==> config.mk <==
export PLATFORM = ihp-sg13g2
export DESIGN_NAME = wb_port_arbiter_flat
export DESIGN_NICKNAME = d
export VERILOG_FILES = /design/src/rtl/wb_port_arbiter_if.sv /design/src/rtl/wb_port_arbiter.sv /design/src/flat_wrapper.sv
export SDC_FILE = /design/constraint.sdc
export NUM_CORES = 1
export LEC_CHECK = 0
export BUFFER_PORTS_ARGS = -buffer_cell sg13g2_buf_2
export CORE_MARGIN = 22
export CORE_UTILIZATION = 57
export CTS_CLUSTER_DIAMETER = 30
export CTS_CLUSTER_SIZE = 7
export DETAILED_ROUTE_END_ITERATION = 7
export GPL_ROUTABILITY_DRIVEN = 0
export PLACE_DENSITY = 0.82
export REMOVE_ABC_BUFFERS = 1
export SLEW_MARGIN = 10
export SYNTH_ARGS = -nofsm -noshare
export SYNTH_HDL_FRONTEND = slang
export SYNTH_SLANG_ARGS = --single-unit
==> constraint.sdc <==
create_clock -name clk -period 1.75 [get_ports clk]
set_clock_uncertainty 0.1 [all_clocks]
set_input_delay 0.4375 -clock clk [delete_from_list [all_inputs] [get_ports clk]]
set_output_delay 0.4375 -clock clk [all_outputs]
set_load 0.01 [all_outputs]
==> src/rtl/wb_port_arbiter_if.sv <==
// wb_port_arbiter_if
//   Bundles the write-port arbiter's bus signals.
//   pipe_*     : pipeline writeback request (valid, dest reg, data)
//   ml_*       : long-latency result push (valid/ready handshake, dest reg, data)
//   stall_pipe : upstream pipeline must hold and re-present its writeback
//   rf_*       : registered register-file write port
//   q_count    : result FIFO occupancy
//   qry_*      : hazard query against queued long-latency results
//   Modport slave is the arbiter side; master is the driver/observer side.
interface wb_port_arbiter_if #(
  parameter int DW    = 32,
  parameter int DEPTH = 4
);
  localparam int CW = $clog2(DEPTH) + 1;

  logic          pipe_we;
  logic [4:0]    pipe_rd;
  logic [DW-1:0] pipe_data;
  logic          ml_valid;
  logic [4:0]    ml_rd;
  logic [DW-1:0] ml_data;
  logic          ml_ready;
  logic          stall_pipe;
  logic          rf_we;
  logic [4:0]    rf_rd;
  logic [DW-1:0] rf_wdata;
  logic [CW-1:0] q_count;
  logic [4:0]    qry_rd;
  logic          qry_pending;

  modport slave (
    input  pipe_we, pipe_rd, pipe_data, ml_valid, ml_rd, ml_data, qry_rd,
    output ml_ready, stall_pipe, rf_we, rf_rd, rf_wdata, q_count, qry_pending
  );

  modport master (
    output pipe_we, pipe_rd, pipe_data, ml_valid, ml_rd, ml_data, qry_rd,
    input  ml_ready, stall_pipe, rf_we, rf_rd, rf_wdata, q_count, qry_pending
  );
endinterface

==> src/rtl/wb_port_arbiter.sv <==
// wb_port_arbiter
//   Shares the single register-file write port between the in-order
//   pipeline writeback and a long-latency (mul/div) unit. Pipeline writes
//   win; long-latency results wait in a DEPTH-entry FIFO and drain into
//   idle write-port cycles. Output is registered (1-cycle latency).
//   Ports: clk, reset (async, active-high), bus (wb_port_arbiter_if.slave).
//   Optional feature: define WB_ARB_STARVE_GUARD_EN to enable the
//   starvation guard, which stalls the pipeline for one cycle to force a
//   FIFO pop once the head has waited MAX_WAIT cycles. Without it the FIFO
//   drains only on idle pipeline cycles and stall_pipe is tied low.
module wb_port_arbiter #(
  parameter int DEPTH    = 4,
  parameter int MAX_WAIT = 8,
  parameter int DW       = 32
) (
  input  logic             clk,
  input  logic             reset,
  wb_port_arbiter_if.slave bus
);
  localparam int AW = $clog2(DEPTH);
  localparam int CW = AW + 1;

  logic [4:0]    mem_rd   [DEPTH];
  logic [DW-1:0] mem_data [DEPTH];
  logic [AW-1:0] wr_ptr, rd_ptr;
  logic [CW-1:0] count;
  logic          stall_q;
  logic          nonempty, pipe_wr, push, pop;

  assign nonempty     = (count != '0);
  // Registered occupancy only: a pop in this cycle does not open a slot.
  assign bus.ml_ready = (count < CW'(DEPTH));
  // x0 results complete the handshake but are never stored.
  assign push         = bus.ml_valid && bus.ml_ready && (bus.ml_rd != 5'd0);
  assign pipe_wr      = bus.pipe_we && (bus.pipe_rd != 5'd0);
  // A stall cycle forces the head out and ignores the pipeline request.
  assign pop          = nonempty && (stall_q || !pipe_wr);

  assign bus.q_count    = count;
  assign bus.stall_pipe = stall_q;

  // Storage is not reset; validity comes from count/pointers only.
  always_ff @(posedge clk) begin
    if (push) begin
      mem_rd[wr_ptr]   <= bus.ml_rd;
      mem_data[wr_ptr] <= bus.ml_data;
    end
  end

  always_ff @(posedge clk or posedge reset) begin
    if (reset) begin
      wr_ptr       <= '0;
      rd_ptr       <= '0;
      count        <= '0;
      bus.rf_we    <= 1'b0;
      bus.rf_rd    <= '0;
      bus.rf_wdata <= '0;
    end else begin
      if (push) wr_ptr <= wr_ptr + 1'b1;
      if (pop)  rd_ptr <= rd_ptr + 1'b1;
      case ({push, pop})
        2'b10:   count <= count + 1'b1;
        2'b01:   count <= count - 1'b1;
        default: count <= count;
      endcase
      bus.rf_we <= pop || (pipe_wr && !stall_q);
      if (pop) begin
        bus.rf_rd    <= mem_rd[rd_ptr];
        bus.rf_wdata <= mem_data[rd_ptr];
      end else if (pipe_wr && !stall_q) begin
        bus.rf_rd    <= bus.pipe_rd;
        bus.rf_wdata <= bus.pipe_data;
      end else begin
        bus.rf_rd    <= '0;
        bus.rf_wdata <= '0;
      end
    end
  end

`ifdef WB_ARB_STARVE_GUARD_EN
  localparam int WW = $clog2(MAX_WAIT + 1);
  logic [WW-1:0] wait_cnt;

  // wait_cnt counts cycles the head sat unpopped; on reaching MAX_WAIT-1
  // without a pop, the next cycle is a one-shot stall that drains the head.
  always_ff @(posedge clk or posedge reset) begin
    if (reset) begin
      wait_cnt <= '0;
      stall_q  <= 1'b0;
    end else begin
      stall_q <= nonempty && !pop && (wait_cnt == WW'(MAX_WAIT - 1));
      if (!nonempty || pop) wait_cnt <= '0;
      else                  wait_cnt <= wait_cnt + 1'b1;
    end
  end
`else
  assign stall_q = 1'b0;
`endif

  // Hazard query: entry i is live when its distance from the head is
  // below the occupancy.
  logic [DEPTH-1:0] hit;
  for (genvar i = 0; i < DEPTH; i++) begin : g_qry
    logic [AW-1:0] off;
    assign off    = AW'(i) - rd_ptr;
    assign hit[i] = ({1'b0, off} < count) && (mem_rd[i] == bus.qry_rd);
  end
  assign bus.qry_pending = (|hit) && (bus.qry_rd != 5'd0);
endmodule

==> src/flat_wrapper.sv <==
// flat-port wrapper written by rule: the top's interface ports become plain ports
module wb_port_arbiter_flat 
#(
  parameter int DEPTH    = 4,
  parameter int MAX_WAIT = 8,
  parameter int DW       = 32
)
  (clk, reset, bus_pipe_we, bus_pipe_rd, bus_pipe_data, bus_ml_valid, bus_ml_rd, bus_ml_data, bus_qry_rd, bus_ml_ready, bus_stall_pipe, bus_rf_we, bus_rf_rd, bus_rf_wdata, bus_q_count, bus_qry_pending);
  wb_port_arbiter_if #(.DW(DW), .DEPTH(DEPTH)) bus_i ();
  input  logic clk;
  input  logic reset;
  input wire logic [$bits(bus_i.pipe_we)-1:0] bus_pipe_we;
  input wire logic [$bits(bus_i.pipe_rd)-1:0] bus_pipe_rd;
  input wire logic [$bits(bus_i.pipe_data)-1:0] bus_pipe_data;
  input wire logic [$bits(bus_i.ml_valid)-1:0] bus_ml_valid;
  input wire logic [$bits(bus_i.ml_rd)-1:0] bus_ml_rd;
  input wire logic [$bits(bus_i.ml_data)-1:0] bus_ml_data;
  input wire logic [$bits(bus_i.qry_rd)-1:0] bus_qry_rd;
  output wire logic [$bits(bus_i.ml_ready)-1:0] bus_ml_ready;
  output wire logic [$bits(bus_i.stall_pipe)-1:0] bus_stall_pipe;
  output wire logic [$bits(bus_i.rf_we)-1:0] bus_rf_we;
  output wire logic [$bits(bus_i.rf_rd)-1:0] bus_rf_rd;
  output wire logic [$bits(bus_i.rf_wdata)-1:0] bus_rf_wdata;
  output wire logic [$bits(bus_i.q_count)-1:0] bus_q_count;
  output wire logic [$bits(bus_i.qry_pending)-1:0] bus_qry_pending;
  assign bus_i.pipe_we = bus_pipe_we;
  assign bus_i.pipe_rd = bus_pipe_rd;
  assign bus_i.pipe_data = bus_pipe_data;
  assign bus_i.ml_valid = bus_ml_valid;
  assign bus_i.ml_rd = bus_ml_rd;
  assign bus_i.ml_data = bus_ml_data;
  assign bus_i.qry_rd = bus_qry_rd;
  assign bus_ml_ready = bus_i.ml_ready;
  assign bus_stall_pipe = bus_i.stall_pipe;
  assign bus_rf_we = bus_i.rf_we;
  assign bus_rf_rd = bus_i.rf_rd;
  assign bus_rf_wdata = bus_i.rf_wdata;
  assign bus_q_count = bus_i.q_count;
  assign bus_qry_pending = bus_i.qry_pending;
  wb_port_arbiter #(.DEPTH(DEPTH), .MAX_WAIT(MAX_WAIT), .DW(DW)) u_core (.clk(clk), .reset(reset), .bus(bus_i));
endmodule
## After elaboration in Yosys (flattened, before gate mapping)

Memories as Yosys holds them, arrays and structs flattened.
Index checks and enable logic that the tools add are counted.

- Order comparisons: 5
- $add $sub $neg: 8
- Equal/unequal tests: 6
- Muxes and demuxes: 7
- Reduce and logical (&&, ||, !) cells: 17

Operators by type and width:

| kind | number |
|---|---|
| 32-bit 2-to-1 mux | 2 |
| 5-bit equality test | 4 |
| 5-bit nonzero test | 3 |
| 2-bit by 3-bit < comparator with 1-bit output | 4 |
| 5-bit 2-to-1 mux | 2 |
| 1-bit logical AND | 9 |
| 3-bit one-hot mux with 2 select lines | 1 |
| 2-bit by 1-bit adder with 2-bit output, second input constant | 2 |
| 4-bit OR reduction | 1 |
| 1-bit by 2-bit subtractor with 2-bit output, first input constant | 2 |
| 2-bit subtractor, first input constant | 2 |
| 3-bit by 1-bit adder with 3-bit output, second input constant | 1 |
| 3-bit < comparator, second input constant | 1 |
| 3-bit nonzero test | 1 |
| 3-bit by 1-bit subtractor with 3-bit output, second input constant | 1 |
| 2-bit by 1-bit equality test with 1-bit output, second input constant | 1 |
| 2-bit equality test, second input constant | 1 |
| 1-bit 2-to-1 mux | 2 |
| 2-bit nonzero test | 1 |
| 1-bit zero test | 1 |
| 1-bit logical OR | 1 |

- Logic and storage cells: 51
- Memory bits (writable): 148
- Output and inout port bits: 44
- Memories: 2
- Bits in registers: 45

Memory list:

| memory | depth | width | rd ports | clocked after Yosys merged registers in | wr ports | RTL line | source |
|---|---|---|---|---|---|---|---|
| u_core.mem_data | 4 | 32 | 1 | 0 | 1 | wb_port_arbiter.sv:24 | `logic [DW-1:0] mem_data [DEPTH];` |
| u_core.mem_rd | 4 | 5 | 5 | 0 | 1 | wb_port_arbiter.sv:23 | `logic [4:0] mem_rd [DEPTH];` |

## Longest topological paths before layout

Gate-level depths: netlist (run 1).

- Depth in word-level cells: 6
- Mapped depth: 8

## Worst setup path before layout (run 1)

OpenSTA, ideal clock, no wires.

- Path kind: input -> output
- Start: in bus_qry_rd[4]
- End: out bus_qry_pending
- Data arrival time: 1056 ps
- Required time: 1212 ps
- Stages on the path: 6
- Path slack: 156 ps
- Cell sequence: buf_1 -> xnor2_1 -> nand3_1 -> nor3_1 -> a22oi_1 -> a22oi_1

- Word-level cells in the longest chain between the ends: 4
- Elaborated cells on any way between the ends: 11

RTL lines:

| element | RTL line | source |
|---|---|---|
| start, declared | flat_wrapper.sv:18 | `input wire logic [$bits(bus_i.qry_rd)-1:0] bus_qry_rd;` |
| 5-bit equality test | wb_port_arbiter.sv:106 | `assign hit[i] = ({1'b0, off} < count) && (mem_rd[i] == bus.qry_rd);` |
| 1-bit logical AND | wb_port_arbiter.sv:106 |  |
| 4-bit OR reduction | wb_port_arbiter.sv:108 | `assign bus.qry_pending = (\|hit) && (bus.qry_rd != 5'd0);` |
| 1-bit logical AND * | wb_port_arbiter.sv:108 |  |
| end, declared | flat_wrapper.sv:25 | `output wire logic [$bits(bus_i.qry_pending)-1:0] bus_qry_pending;` |

Every way passes the cells marked *; elsewhere a longest branch is shown, timed or not.

==> results of run 1 <==
[worst max-delay path, cell delays in order (launching register included)]
cell	delay, ns
dfrbpq_1	0.21
xnor2_1	0.11
nand3_1	0.09
nor3_1	0.15
a22oi_1	0.10
a22oi_1	0.10
buf_2	0.11
[layout make-up]
class	count	area, um2	share of cell area
clock inverters	1	5.44	0.000278
multi-input cells	297	5370	0.274
tie cells	149	1080	0.0552
repair buffers	194	1920	0.0979
flip-flops and latches	193	9460	0.483
inverters	45	245	0.0125
clock buffers	49	1500	0.0768
[logic make-up (layout without fill, tap and decap cells)]
group,count (synthesis),count (layout)
DFF,193,193
other,2,149
buffers and inverters,88,289
muxes,184,184
and+or+nand+nor,31,31
AOI/OAI and AO/OA,55,55
xor gates and xnor gates,27,27
[cells in the final DEF (no fill, tap or decap), drive strengths merged]
master / count
nor4: 3
a21oi: 5
nor2b: 3
dfrbpq: 193
mux4: 37
xor2: 10
and3: 1
a221oi: 1
inv: 46
and2: 1
mux2: 147
nor3: 5
tiehi: 148
nand2: 3
nand3: 6
tielo: 1
a22oi: 42
a21o: 1
nor2: 4
xnor2: 17
nand2b: 4
o21ai: 6
or2: 1
buf: 243
[where the power goes]
| group | switching (W) | total [W] | internal, W |
|---|---|---|---|
| sequential | 0.000803 | 0.00966 | 0.00886 |
| combinational | 0.00163 | 0.00427 | 0.00264 |
| clock | 0.00133 | 0.00405 | 0.00271 |
| total | 0.00376 | 0.0180 | 0.0142 |
[sequential cells by signal (all words and copies together), names as in the netlist]
register / flops
u_core.rd_ptr: 2
u_core.bus.rf_rd: 5
u_core.wr_ptr: 2
u_core.bus.rf_we: 1
u_core.mem_rd: 20
u_core.bus.rf_wdata: 32
u_core.bus.q_count: 3
u_core.mem_data: 128
[metal layers]
| metal | part of all wire | vias to the layer above | GRT usage |
|---|---|---|---|
| Metal3 | 0.45 | 88 | 0.149 |
| Metal5 | 0 | - | 0 |
| Metal1 | - | 2827 | - |
| Metal4 | 0.016 | 0 | 0.00140 |
| Metal2 | 0.53 | 2482 | 0.221 |
[worst paths after layout]
| check | slack [ns] | endpoint | startpoint |
|---|---|---|---|
| min in group asynchronous | 0.40 | u_core.bus.rf_wdata[10] | reset |
| max in group asynchronous | 0.86 | u_core.bus.rf_wdata[6] | reset |
| max reg2reg | 0.23 | u_core.mem_data[0][7] | u_core.bus.q_count[2] |
| min | 0.16 | u_core.bus.rf_wdata[9] | bus_pipe_data[9] |
| min reg2reg | 0.22 | u_core.mem_data[1][20] | u_core.mem_data[1][20] |
| max | -0.04 | bus_qry_pending | u_core.mem_rd[2][3] |
[per-stage QoR]
stage	total power, W	setup TNS (ns)	cells	utilization
final	0.0180	-0.0401	928	0.726
after global routing	0.0187	-0.193	928	0.726
after global placement	0.0137	0	872	0.667
after floorplan	0.0127	-79.90	684	-
after CTS	0.0180	-0.0562	926	0.725
after detailed placement	0.0139	-1.08	872	0.667
[repair_timing]
action,in CTS,in global routing
resized for setup,5,0
pin swaps,2,4
endpoints found under the setup margin,1,1
setup buffers,4,2
==> flow_metrics.py, run 1 <==
metrics = {
    "drt": {
        "wl_per_cell_um": 32.1,
        "wl_metal3_mm": 13.4,
        "vias": 5397,
        "dr.pass1.iters": 4,
        "wl_metal4_um": 491,
        "routed_wirelength_mm": 29.8,
        "ant_nets": 0,
        "drc_errors": 0,
        "viasPerCell": 5.82,
        "drtIter0Drc": 235,
        "metal2Wirelength_mm": 15.9,
    },
    "yosys": {
        "synth.most_common_cell": "dfrbpq_1",
        "synth.distinct_cells": 33,
        "synthCells": 580,
        "synthMuxAreaShare": 0.258,
        "synth-simple-area-share": 0.0192,
        "yosysWarnings": 1,
        "synth_seq_cells": 193,
        "synth_comb_area_leader": "multiplexers",
        "synthTopCellsByArea": "dfrbpq_1 60%, mux2_1 17%, mux4_1 8.9%",
        "ys_seq_area_frac": 0.599,
        "synth_compound_area_frac": 0.0373,
        "synth_commonest_cells": "193 x dfrbpq_1, 147 x mux2_1, 45 x inv_1",
        "synth_flop_cell": "dfrbpq_1",
        "syn_avg_cell_area_um2": 27.2,
        "synth_top_area_share": 0.599,
        "syn_area_um2": 15800,
        "synth-xor-area-share": 0.0248,
        "yosysTopAreaCell": "dfrbpq_1",
    },
    "placed_design": {
        "preCtsSetupSlack_ns": -0.0477,
        "dpl.hpwl_mm": 22.7,
        "placed_area_um2": 18000,
        "portBuffers": 125,
    },
    "timing": {
        "fin_ws_ns": -0.0401,
        "drv_slew": 0,
        "rsz0062_at_grt": "true",
        "timing.final.crit_share": 1.02,
        "setup_viol": 1,
        "slew_headroom": 0.861,
        "finalCriticalPeriod_ns": 1.79,
        "tightest_slew_ns": 0.349,
        "max_freq_mhz": 559,
        "drv_fanout": 1,
        "hold_viol_final": 0,
        "holdWs_ns": 0.156,
    },
    "die": {
        "fp-row-count": 43,
        "die-area_um2": 44300,
        "core_area_um2": 27000,
        "num_tap_cells": 0,
        "start_util": 0.585,
        "die_h_um": 210,
        "io_pins": 127,
        "fp.dieW_um": 210,
    },
    "clocking": {
        "clkTransAtPathRegs_ns": 0.03,
        "cts_made_buffers": 49,
        "cts_max_level": 5,
        "hold_buffers": 0,
        "clock_sinks": 193,
        "root_buffer": "buf_8",
        "insertion_delay_ns": 0.37,
        "cts_tree": "built",
        "clock_path_buffers": 3,
    },
    "hold_path": {
        "hold_class": "in -> reg",
        "hold_depth": 3,
    },
    "outcome": {
        "outcome": "finished, violations left",
        "violations": "max-fanout violations, negative setup slack",
    },
    "global_routing": {
        "grt_pass1_wl_mm": 45.7,
        "grt-ovfl-total": 0,
        "grt_max_degree": 17,
        "grt_pass1_vias": 6096,
        "antenna_found_initial": 0,
        "grtUsageTotal": 0.0908,
    },
    "worst_setup_path": {
        "endpoint_kind": "output port",
        "worstSetupStartpointType": "register",
        "arrival_ns": 1.25,
        "r2r_cells": 6,
        "crit_type": "reg -> out",
        "crit_path_max_fanout": 3,
        "critPathRequiredTime_ns": 1.21,
    },
    "final_layout": {
        "final_area_um2": 19600,
        "fin_nets": 1012,
        "drive_above_1_share": 0.232,
        "area_delta_synth_final_pct": 24.1,
        "diodes": 0,
        "fillerInstances": 1075,
    },
    "power_and_ir_drop": {
        "power_leakage_nw": 627,
        "vdd.ir_drop.worst_mv": 16.3,
        "p_per_area_nw_per_um2": 918,
    },
    "job": {
        "maxCapViolCount": 0,
    },
}
Power figures use the tool's default switching activity.
==> run 2: changes to the inputs <==
--- a/config.mk
+++ b/config.mk
@@ -7,5 +7,6 @@
 export LEC_CHECK = 0
+export ABC_AREA = 1
 export BUFFER_PORTS_ARGS = -buffer_cell sg13g2_buf_2
 export CORE_MARGIN = 22
-export CORE_UTILIZATION = 57
+export CORE_UTILIZATION = 58
 export CTS_CLUSTER_DIAMETER = 30
@@ -14,3 +15,3 @@
 export GPL_ROUTABILITY_DRIVEN = 0
-export PLACE_DENSITY = 0.82
+export PLACE_DENSITY = 0.83
 export REMOVE_ABC_BUFFERS = 1
==> constraint.sdc (replaced) <==
create_clock -name clk -period 1.75 [get_ports clk]
set_clock_uncertainty 0.1 [all_clocks]
set_input_delay 0.35 -clock clk [delete_from_list [all_inputs] [get_ports clk]]
set_output_delay 0.35 -clock clk [all_outputs]
set_load 0.01 [all_outputs]
==> flow_metrics.py, run 2 <==
metrics = {
    "timing": {
        "drv_fanout": 1,
        "finalCriticalPeriod_ns": 1.78,
        "max_freq_mhz": 563,
        "setup_viol": 1,
        "hold_viol_final": 0,
        "rsz0062_at_grt": "true",
        "drv_slew": 0,
        "slew_headroom": 0.848,
        "tns_ns": -0.0274,
        "tightest_slew_ns": 0.380,
        "timing.final.crit_share": 1.02,
        "fin_ws_ns": -0.0274,
    },
    "clocking": {
        "cts_made_buffers": 49,
        "clock_sinks": 193,
        "root_buffer": "buf_8",
        "clock_path_buffers": 3,
        "cts_max_level": 5,
        "hold_buffers": 0,
        "clkTransAtPathRegs_ns": 0.03,
        "cts_tree": "built",
        "insertion_delay_ns": 0.37,
    },
    "die": {
        "start_util": 0.590,
        "die-area_um2": 45400,
        "die_h_um": 213,
        "io_pins": 127,
        "num_tap_cells": 0,
        "core_area_um2": 28100,
        "fp.dieW_um": 213,
        "fp-row-count": 44,
    },
    "yosys": {
        "syn_area_um2": 16600,
        "synth_commonest_cells": "193 x dfrbpq_1, 188 x o21ai_1, 172 x nand2_1",
        "synthTopCellsByArea": "dfrbpq_1 57%, o21ai_1 10%, nand2_1 7.5%",
        "yosysWarnings": 1,
        "synth_top_area_share": 0.570,
        "synth_seq_cells": 193,
        "synthCells": 966,
        "syn_avg_cell_area_um2": 17.2,
        "synth.most_common_cell": "dfrbpq_1",
        "synth_flop_cell": "dfrbpq_1",
        "yosysTopAreaCell": "dfrbpq_1",
        "synth.distinct_cells": 28,
        "ys_seq_area_frac": 0.570,
    },
    "drt": {
        "drc_errors": 0,
        "vias": 7547,
        "ant_nets": 0,
        "wl_per_cell_um": 25.7,
        "drtIter0Drc": 433,
        "viasPerCell": 5.69,
        "routed_wirelength_mm": 34.1,
        "dr.pass1.iters": 4,
    },
    "placed_design": {
        "placed_cells": 1271,
        "placed_area_um2": 18600,
        "dpl.hpwl_mm": 25.8,
        "portBuffers": 125,
    },
    "final_layout": {
        "diodes": 0,
        "drive_above_1_share": 0.171,
        "largestRegisters": "u_core.mem_data x128, u_core.bus.rf_wdata x32, u_core.mem_rd x20",
        "mostFrequentLayoutCell": "dfrbpq_1",
        "fin_nets": 1411,
        "mostFrequentLayoutCells": "189 x dfrbpq_1, 188 x o21ai_1, 171 x nand2_1, 148 x tiehi, 142 x buf_2",
        "regMostFlops": "u_core.mem_data",
        "largest_reg_flops": 128,
        "final_area_um2": 20200,
        "final-instance-count-excl-fill": 1327,
        "area_delta_synth_final_pct": 22.0,
    },
    "global_routing": {
        "grt.metal2_usage": 0.251,
        "grt_max_degree": 17,
        "metal3_usage": 0.155,
        "antenna_found_initial": 0,
        "grt_busiest_layer": "Metal2",
        "grt_pass1_wl_mm": 51.8,
        "grt_pass1_vias": 7599,
        "grtUsageTotal": 0.0991,
        "grt-ovfl-total": 0,
        "metal4_usage": 0.00148,
    },
    "worst_setup_path": {
        "worstSetupStartpointType": "register",
        "crit_path_max_incr_delay_ns": 0.22,
        "crit_start": "u_core.rd_ptr[1]",
        "endpoint": "bus_qry_pending",
        "endpoint_kind": "output port",
        "r2r_start": "u_core.rd_ptr[1]",
        "critical-path-slowest-cell": "dfrbpq_2",
        "crit_path_max_fanout": 5,
        "crit_type": "reg -> out",
        "r2r_cells": 9,
        "reg2reg_to": "u_core.bus.rf_wdata[16]",
        "arrival_ns": 1.33,
        "r2r_slack_ns": 0.17,
        "crit_chain": "xor2_1, nand2b_1, a21oi_2, nand2b_1, nand2_2, nor2_2, a21oi_2, buf_2",
        "critPathRequiredTime_ns": 1.30,
    },
    "power_and_ir_drop": {
        "total_power_w": 0.0177,
        "vdd.ir_drop.worst_mv": 21.5,
        "power.internal_w": 0.0133,
        "power_leakage_nw": 641,
        "p_sw_w": 0.00449,
        "pwr-share-clk": 0.228,
        "p_comb_frac": 0.245,
        "seqPwrFrac": 0.527,
        "p_per_area_nw_per_um2": 877,
        "switching_share": 0.253,
    },
    "outcome": {
        "violations": "max-fanout violations, negative setup slack",
        "outcome": "finished, violations left",
    },
    "job": {
        "maxCapViolCount": 0,
    },
    "hold_path": {
        "hold_class": "in -> reg",
        "hold_depth": 3,
    },
}
## run 2: cell types whose count changed after synthesis, sizes merged, moves of 8 or more
cell,change
mux4,-37
mux2,-147
nand2b,+69
buf,+31
and2,+31
xnor2,-8
o21ai,+182
nand3,+73
inv,+11
a21oi,+10
nand2,+171
## run 2: layout make-up
type,count,area [um2]
clock buffers,49,1500
clock inverters,1,5.44
fillers,1233,7870
inverters,56,328
multi-input cells,641,5750
flip-flops and latches,193,9460
tie cells,149,1080
repair buffers,238,2100
## run 2: timing repair
| item | 4_1_cts | 5_1_grt |
|---|---|---|
| pin swaps | 1 | 3 |
| gates resized for setup | 5 | 6 |
| endpoints found under the setup margin | 1 | 1 |
| setup buffers | 4 | 2 |
| endpoints found under the hold margin | 0 | 0 |
## run 2: logic make-up (layout without fill, tap and decap cells)
kind of cell | after synthesis | after routing | share of synthesized area
compound gates | 245 | 245 | 0.139
flops | 193 | 193 | 0.570
other cells | 2 | 149 | 0.000875
simple gates | 375 | 375 | 0.187
xor+xnor | 21 | 21 | 0.0184
buf+inv | 130 | 344 | 0.0845
## run 2: stage by stage
stage	utilization	worst slack (ns)	hold WS, ns
finish	0.720	-0.0274	0.0475
CTS	0.718	0.00408	0.0272
floorplan	-	-0.821	0.166
global placement	0.663	0.117	0.174
global route	0.720	-0.0972	0.0219
detailed placement	0.663	0.0492	0.178
## run 2: how the worst min path moves through the flow
stage	startpoint	to
floorplan	u_core.mem_data[1][0]	u_core.mem_data[1][0]
global placement	u_core.mem_data[3][8]	u_core.mem_data[3][8]
detailed placement	u_core.mem_data[3][10]	u_core.mem_data[3][10]
CTS	bus_pipe_data[1]	u_core.bus.rf_wdata[1]
global route	bus_pipe_data[18]	u_core.bus.rf_wdata[18]
finish	bus_pipe_data[6]	u_core.bus.rf_wdata[6]
## run 2: routing by layer
metal	vias to the layer above	share of wire	routed length (um)
Metal1	3934	-	-
Metal2	3392	0.53	18000
Metal3	221	0.43	14700
Metal4	0	0.041	1390
Metal5	-	0	0
## run 2: worst max-delay path, delay by kind of cell, from the launching register on
kind | cells | cell delay [ns]
AO/OA/AOI/OAI | 2 | 0.12
XOR/XNOR | 1 | 0.19
buffers and inverters | 1 | 0.09
flip-flops | 1 | 0.22
AND/OR/NAND/NOR | 4 | 0.33
## run 2: power groups by stage
| stage | combinational, W | clock (W) | sequential, W |
|---|---|---|---|
| final | 0.00435 | 0.00405 | 0.00934 |
| after floorplan | 0.00258 | 0 | 0.00931 |
| after global routing | 0.00483 | 0.00424 | 0.00947 |
| after detailed placement | 0.00419 | 0 | 0.00937 |
| after global placement | 0.00404 | 0 | 0.00931 |
| after CTS | 0.00428 | 0.00406 | 0.00934 |
==> run 3: changes to the inputs <==
- SKIP_CTS_REPAIR_TIMING: default -> 1
==> flow_metrics.py, run 3 (same netlist as run 2, synthesis figures left out) <==
metrics = {
    "final_layout": {
        "fillerInstances": 1235,
        "largest_reg_flops": 128,
        "diodes": 0,
        "mostFrequentLayoutCells": "189 x dfrbpq_1, 188 x o21ai_1, 171 x nand2_1, 148 x tiehi, 141 x buf_2",
        "drive_above_1_share": 0.170,
        "multi_input_area_um2": 5740,
        "mostFrequentLayoutCell": "dfrbpq_1",
        "largestRegisters": "u_core.mem_data x128, u_core.bus.rf_wdata x32, u_core.mem_rd x20",
        "fin_nets": 1411,
        "area_delta_synth_final_pct": 22.0,
        "final-instance-count-excl-fill": 1327,
        "final_area_um2": 20200,
        "regArea_um2": 9460,
        "regMostFlops": "u_core.mem_data",
    },
    "hold_path": {
        "hold_class": "in -> reg",
        "min_from": "bus_pipe_data[6]",
    },
    "timing": {
        "max_freq_mhz": 560,
        "drv_slew": 0,
        "hold_viol_final": 0,
        "slew_headroom": 0.861,
        "tightest_slew_ns": 0.350,
        "finalCriticalPeriod_ns": 1.79,
        "timing.final.crit_share": 1.02,
        "rsz0062_at_grt": "true",
        "fin_ws_ns": -0.0353,
        "setup_viol": 1,
        "drv_fanout": 1,
    },
    "outcome": {
        "violations": "max-fanout violations, negative setup slack",
        "outcome": "finished, violations left",
    },
    "clocking": {
        "clock_sinks": 193,
        "cts_max_level": 5,
        "cts_tree": "built",
        "clock_path_buffers": 3,
        "insertion_delay_ns": 0.37,
        "cts_made_buffers": 49,
        "clkTransAtPathRegs_ns": 0.03,
        "root_buffer": "buf_8",
    },
    "worst_setup_path": {
        "endpoint_kind": "output port",
        "worstSetupStartpointType": "register",
        "crit_path_max_fanout": 6,
        "critPathRequiredTime_ns": 1.30,
        "r2r_start": "u_core.rd_ptr[1]",
        "crit_top_cell": "nand2_1",
        "crit_path_max_incr_delay_ns": 0.23,
        "arrival_ns": 1.34,
        "crit_chain": "xor2_1, nand2_1, nand3_1, nand4_1, nand2_1, nor2_2, a21oi_2, buf_2",
        "critical-path-slowest-cell": "dfrbpq_2",
        "crit_start": "u_core.rd_ptr[1]",
        "crit_type": "reg -> out",
    },
    "drt": {
        "ant_nets": 0,
        "drc_errors": 0,
        "dr.pass1.iters": 5,
        "viasPerCell": 5.70,
        "routed_wirelength_mm": 34.1,
        "wl_metal4_mm": 1.30,
        "drtIter0Drc": 468,
        "top_layer": "Metal5",
        "wl_metal3_mm": 14.7,
        "metal2Wirelength_mm": 18.1,
        "vias": 7566,
        "wl_per_cell_um": 25.7,
    },
    "die": {
        "fp-row-count": 44,
        "fp.dieW_um": 213,
        "num_tap_cells": 0,
        "start_util": 0.590,
        "core_area_um2": 28100,
        "io_pins": 127,
        "die-area_um2": 45400,
        "die_h_um": 213,
    },
    "global_routing": {
        "grtUsageTotal": 0.0989,
        "grt_pass1_wl_mm": 51.7,
        "grt-ovfl-total": 0,
        "grt_pass1_vias": 7580,
        "antenna_found_initial": 0,
        "grt_max_degree": 17,
    },
    "power_and_ir_drop": {
        "p_comb_frac": 0.244,
        "seqPwrFrac": 0.527,
        "p_per_area_nw_per_um2": 877,
        "p_sw_w": 0.00448,
        "power.internal_w": 0.0132,
        "vdd.ir_drop.worst_mv": 21.5,
        "pwr-share-clk": 0.228,
        "power_leakage_nw": 641,
        "switching_share": 0.253,
    },
    "placed_design": {
        "portBuffers": 125,
        "placed_cells": 1271,
        "dpl.hpwl_mm": 25.8,
        "placed_area_um2": 18600,
    },
    "job": {
        "maxCapViolCount": 0,
    },
}
[run 3: worst paths after layout]
check                                           to  slack [ns]  depth (start not counted)
hold / removal              u_core.bus.rf_wdata[6]        0.05                          3
setup reg to reg               u_core.bus.rf_rd[1]        0.19                          8
hold reg to reg              u_core.mem_data[3][5]        0.19                          2
max in group asynchronous  u_core.bus.rf_wdata[12]        0.92                          4
min in group asynchronous  u_core.bus.rf_wdata[10]        0.25                          2
setup / recovery                   bus_qry_pending       -0.04                          8
[run 3: power by group through the flow]
stage	sequential, W	combinational, W	clock, W
after floorplan	0.00931	0.00258	0
after global placement	0.00931	0.00404	0
after detailed placement	0.00937	0.00419	0
after CTS	0.00934	0.00425	0.00406
after global routing	0.00948	0.00482	0.00424
final	0.00935	0.00433	0.00405
[run 3: per-layer routing]
layer / up-vias / GRT usage
Metal1: 3934 / -
Metal4: 4 / 0.00158
Metal2: 3397 / 0.250
Metal3: 231 / 0.155
Metal5: - / 0
[run 3: per-stage QoR]
step	setup TNS [ns]	total power, W	worst slack, ns	hold slack [ns]	util
6_report	-0.0353	0.0177	-0.0353	0.0476	0.720
4_1_cts	-0.122	0.0176	-0.122	0.0272	0.717
5_1_grt	-0.150	0.0185	-0.150	0.0219	0.720
3_3_place_gp	0	0.0134	0.117	0.174	0.663
2_1_floorplan	-139.40	0.0119	-0.821	0.166	-
3_5_place_dp	0	0.0136	0.0492	0.178	0.663
[run 3: area by class of cell]
cell class,instances,area share
clock inverter,1,0.000269
clock buffer,49,0.0744
timing repair buffer,238,0.104
multi-input combinational,641,0.284
sequential,193,0.468
tie,149,0.0535
inverter,56,0.0162
[run 3: critical path, delay by kind of cell (launching register included)]
kind	cells	cell delay, ns
buf+inv	1	0.09
xor+xnor	1	0.20
flops	1	0.23
compound gates	1	0.06
simple gates	5	0.38
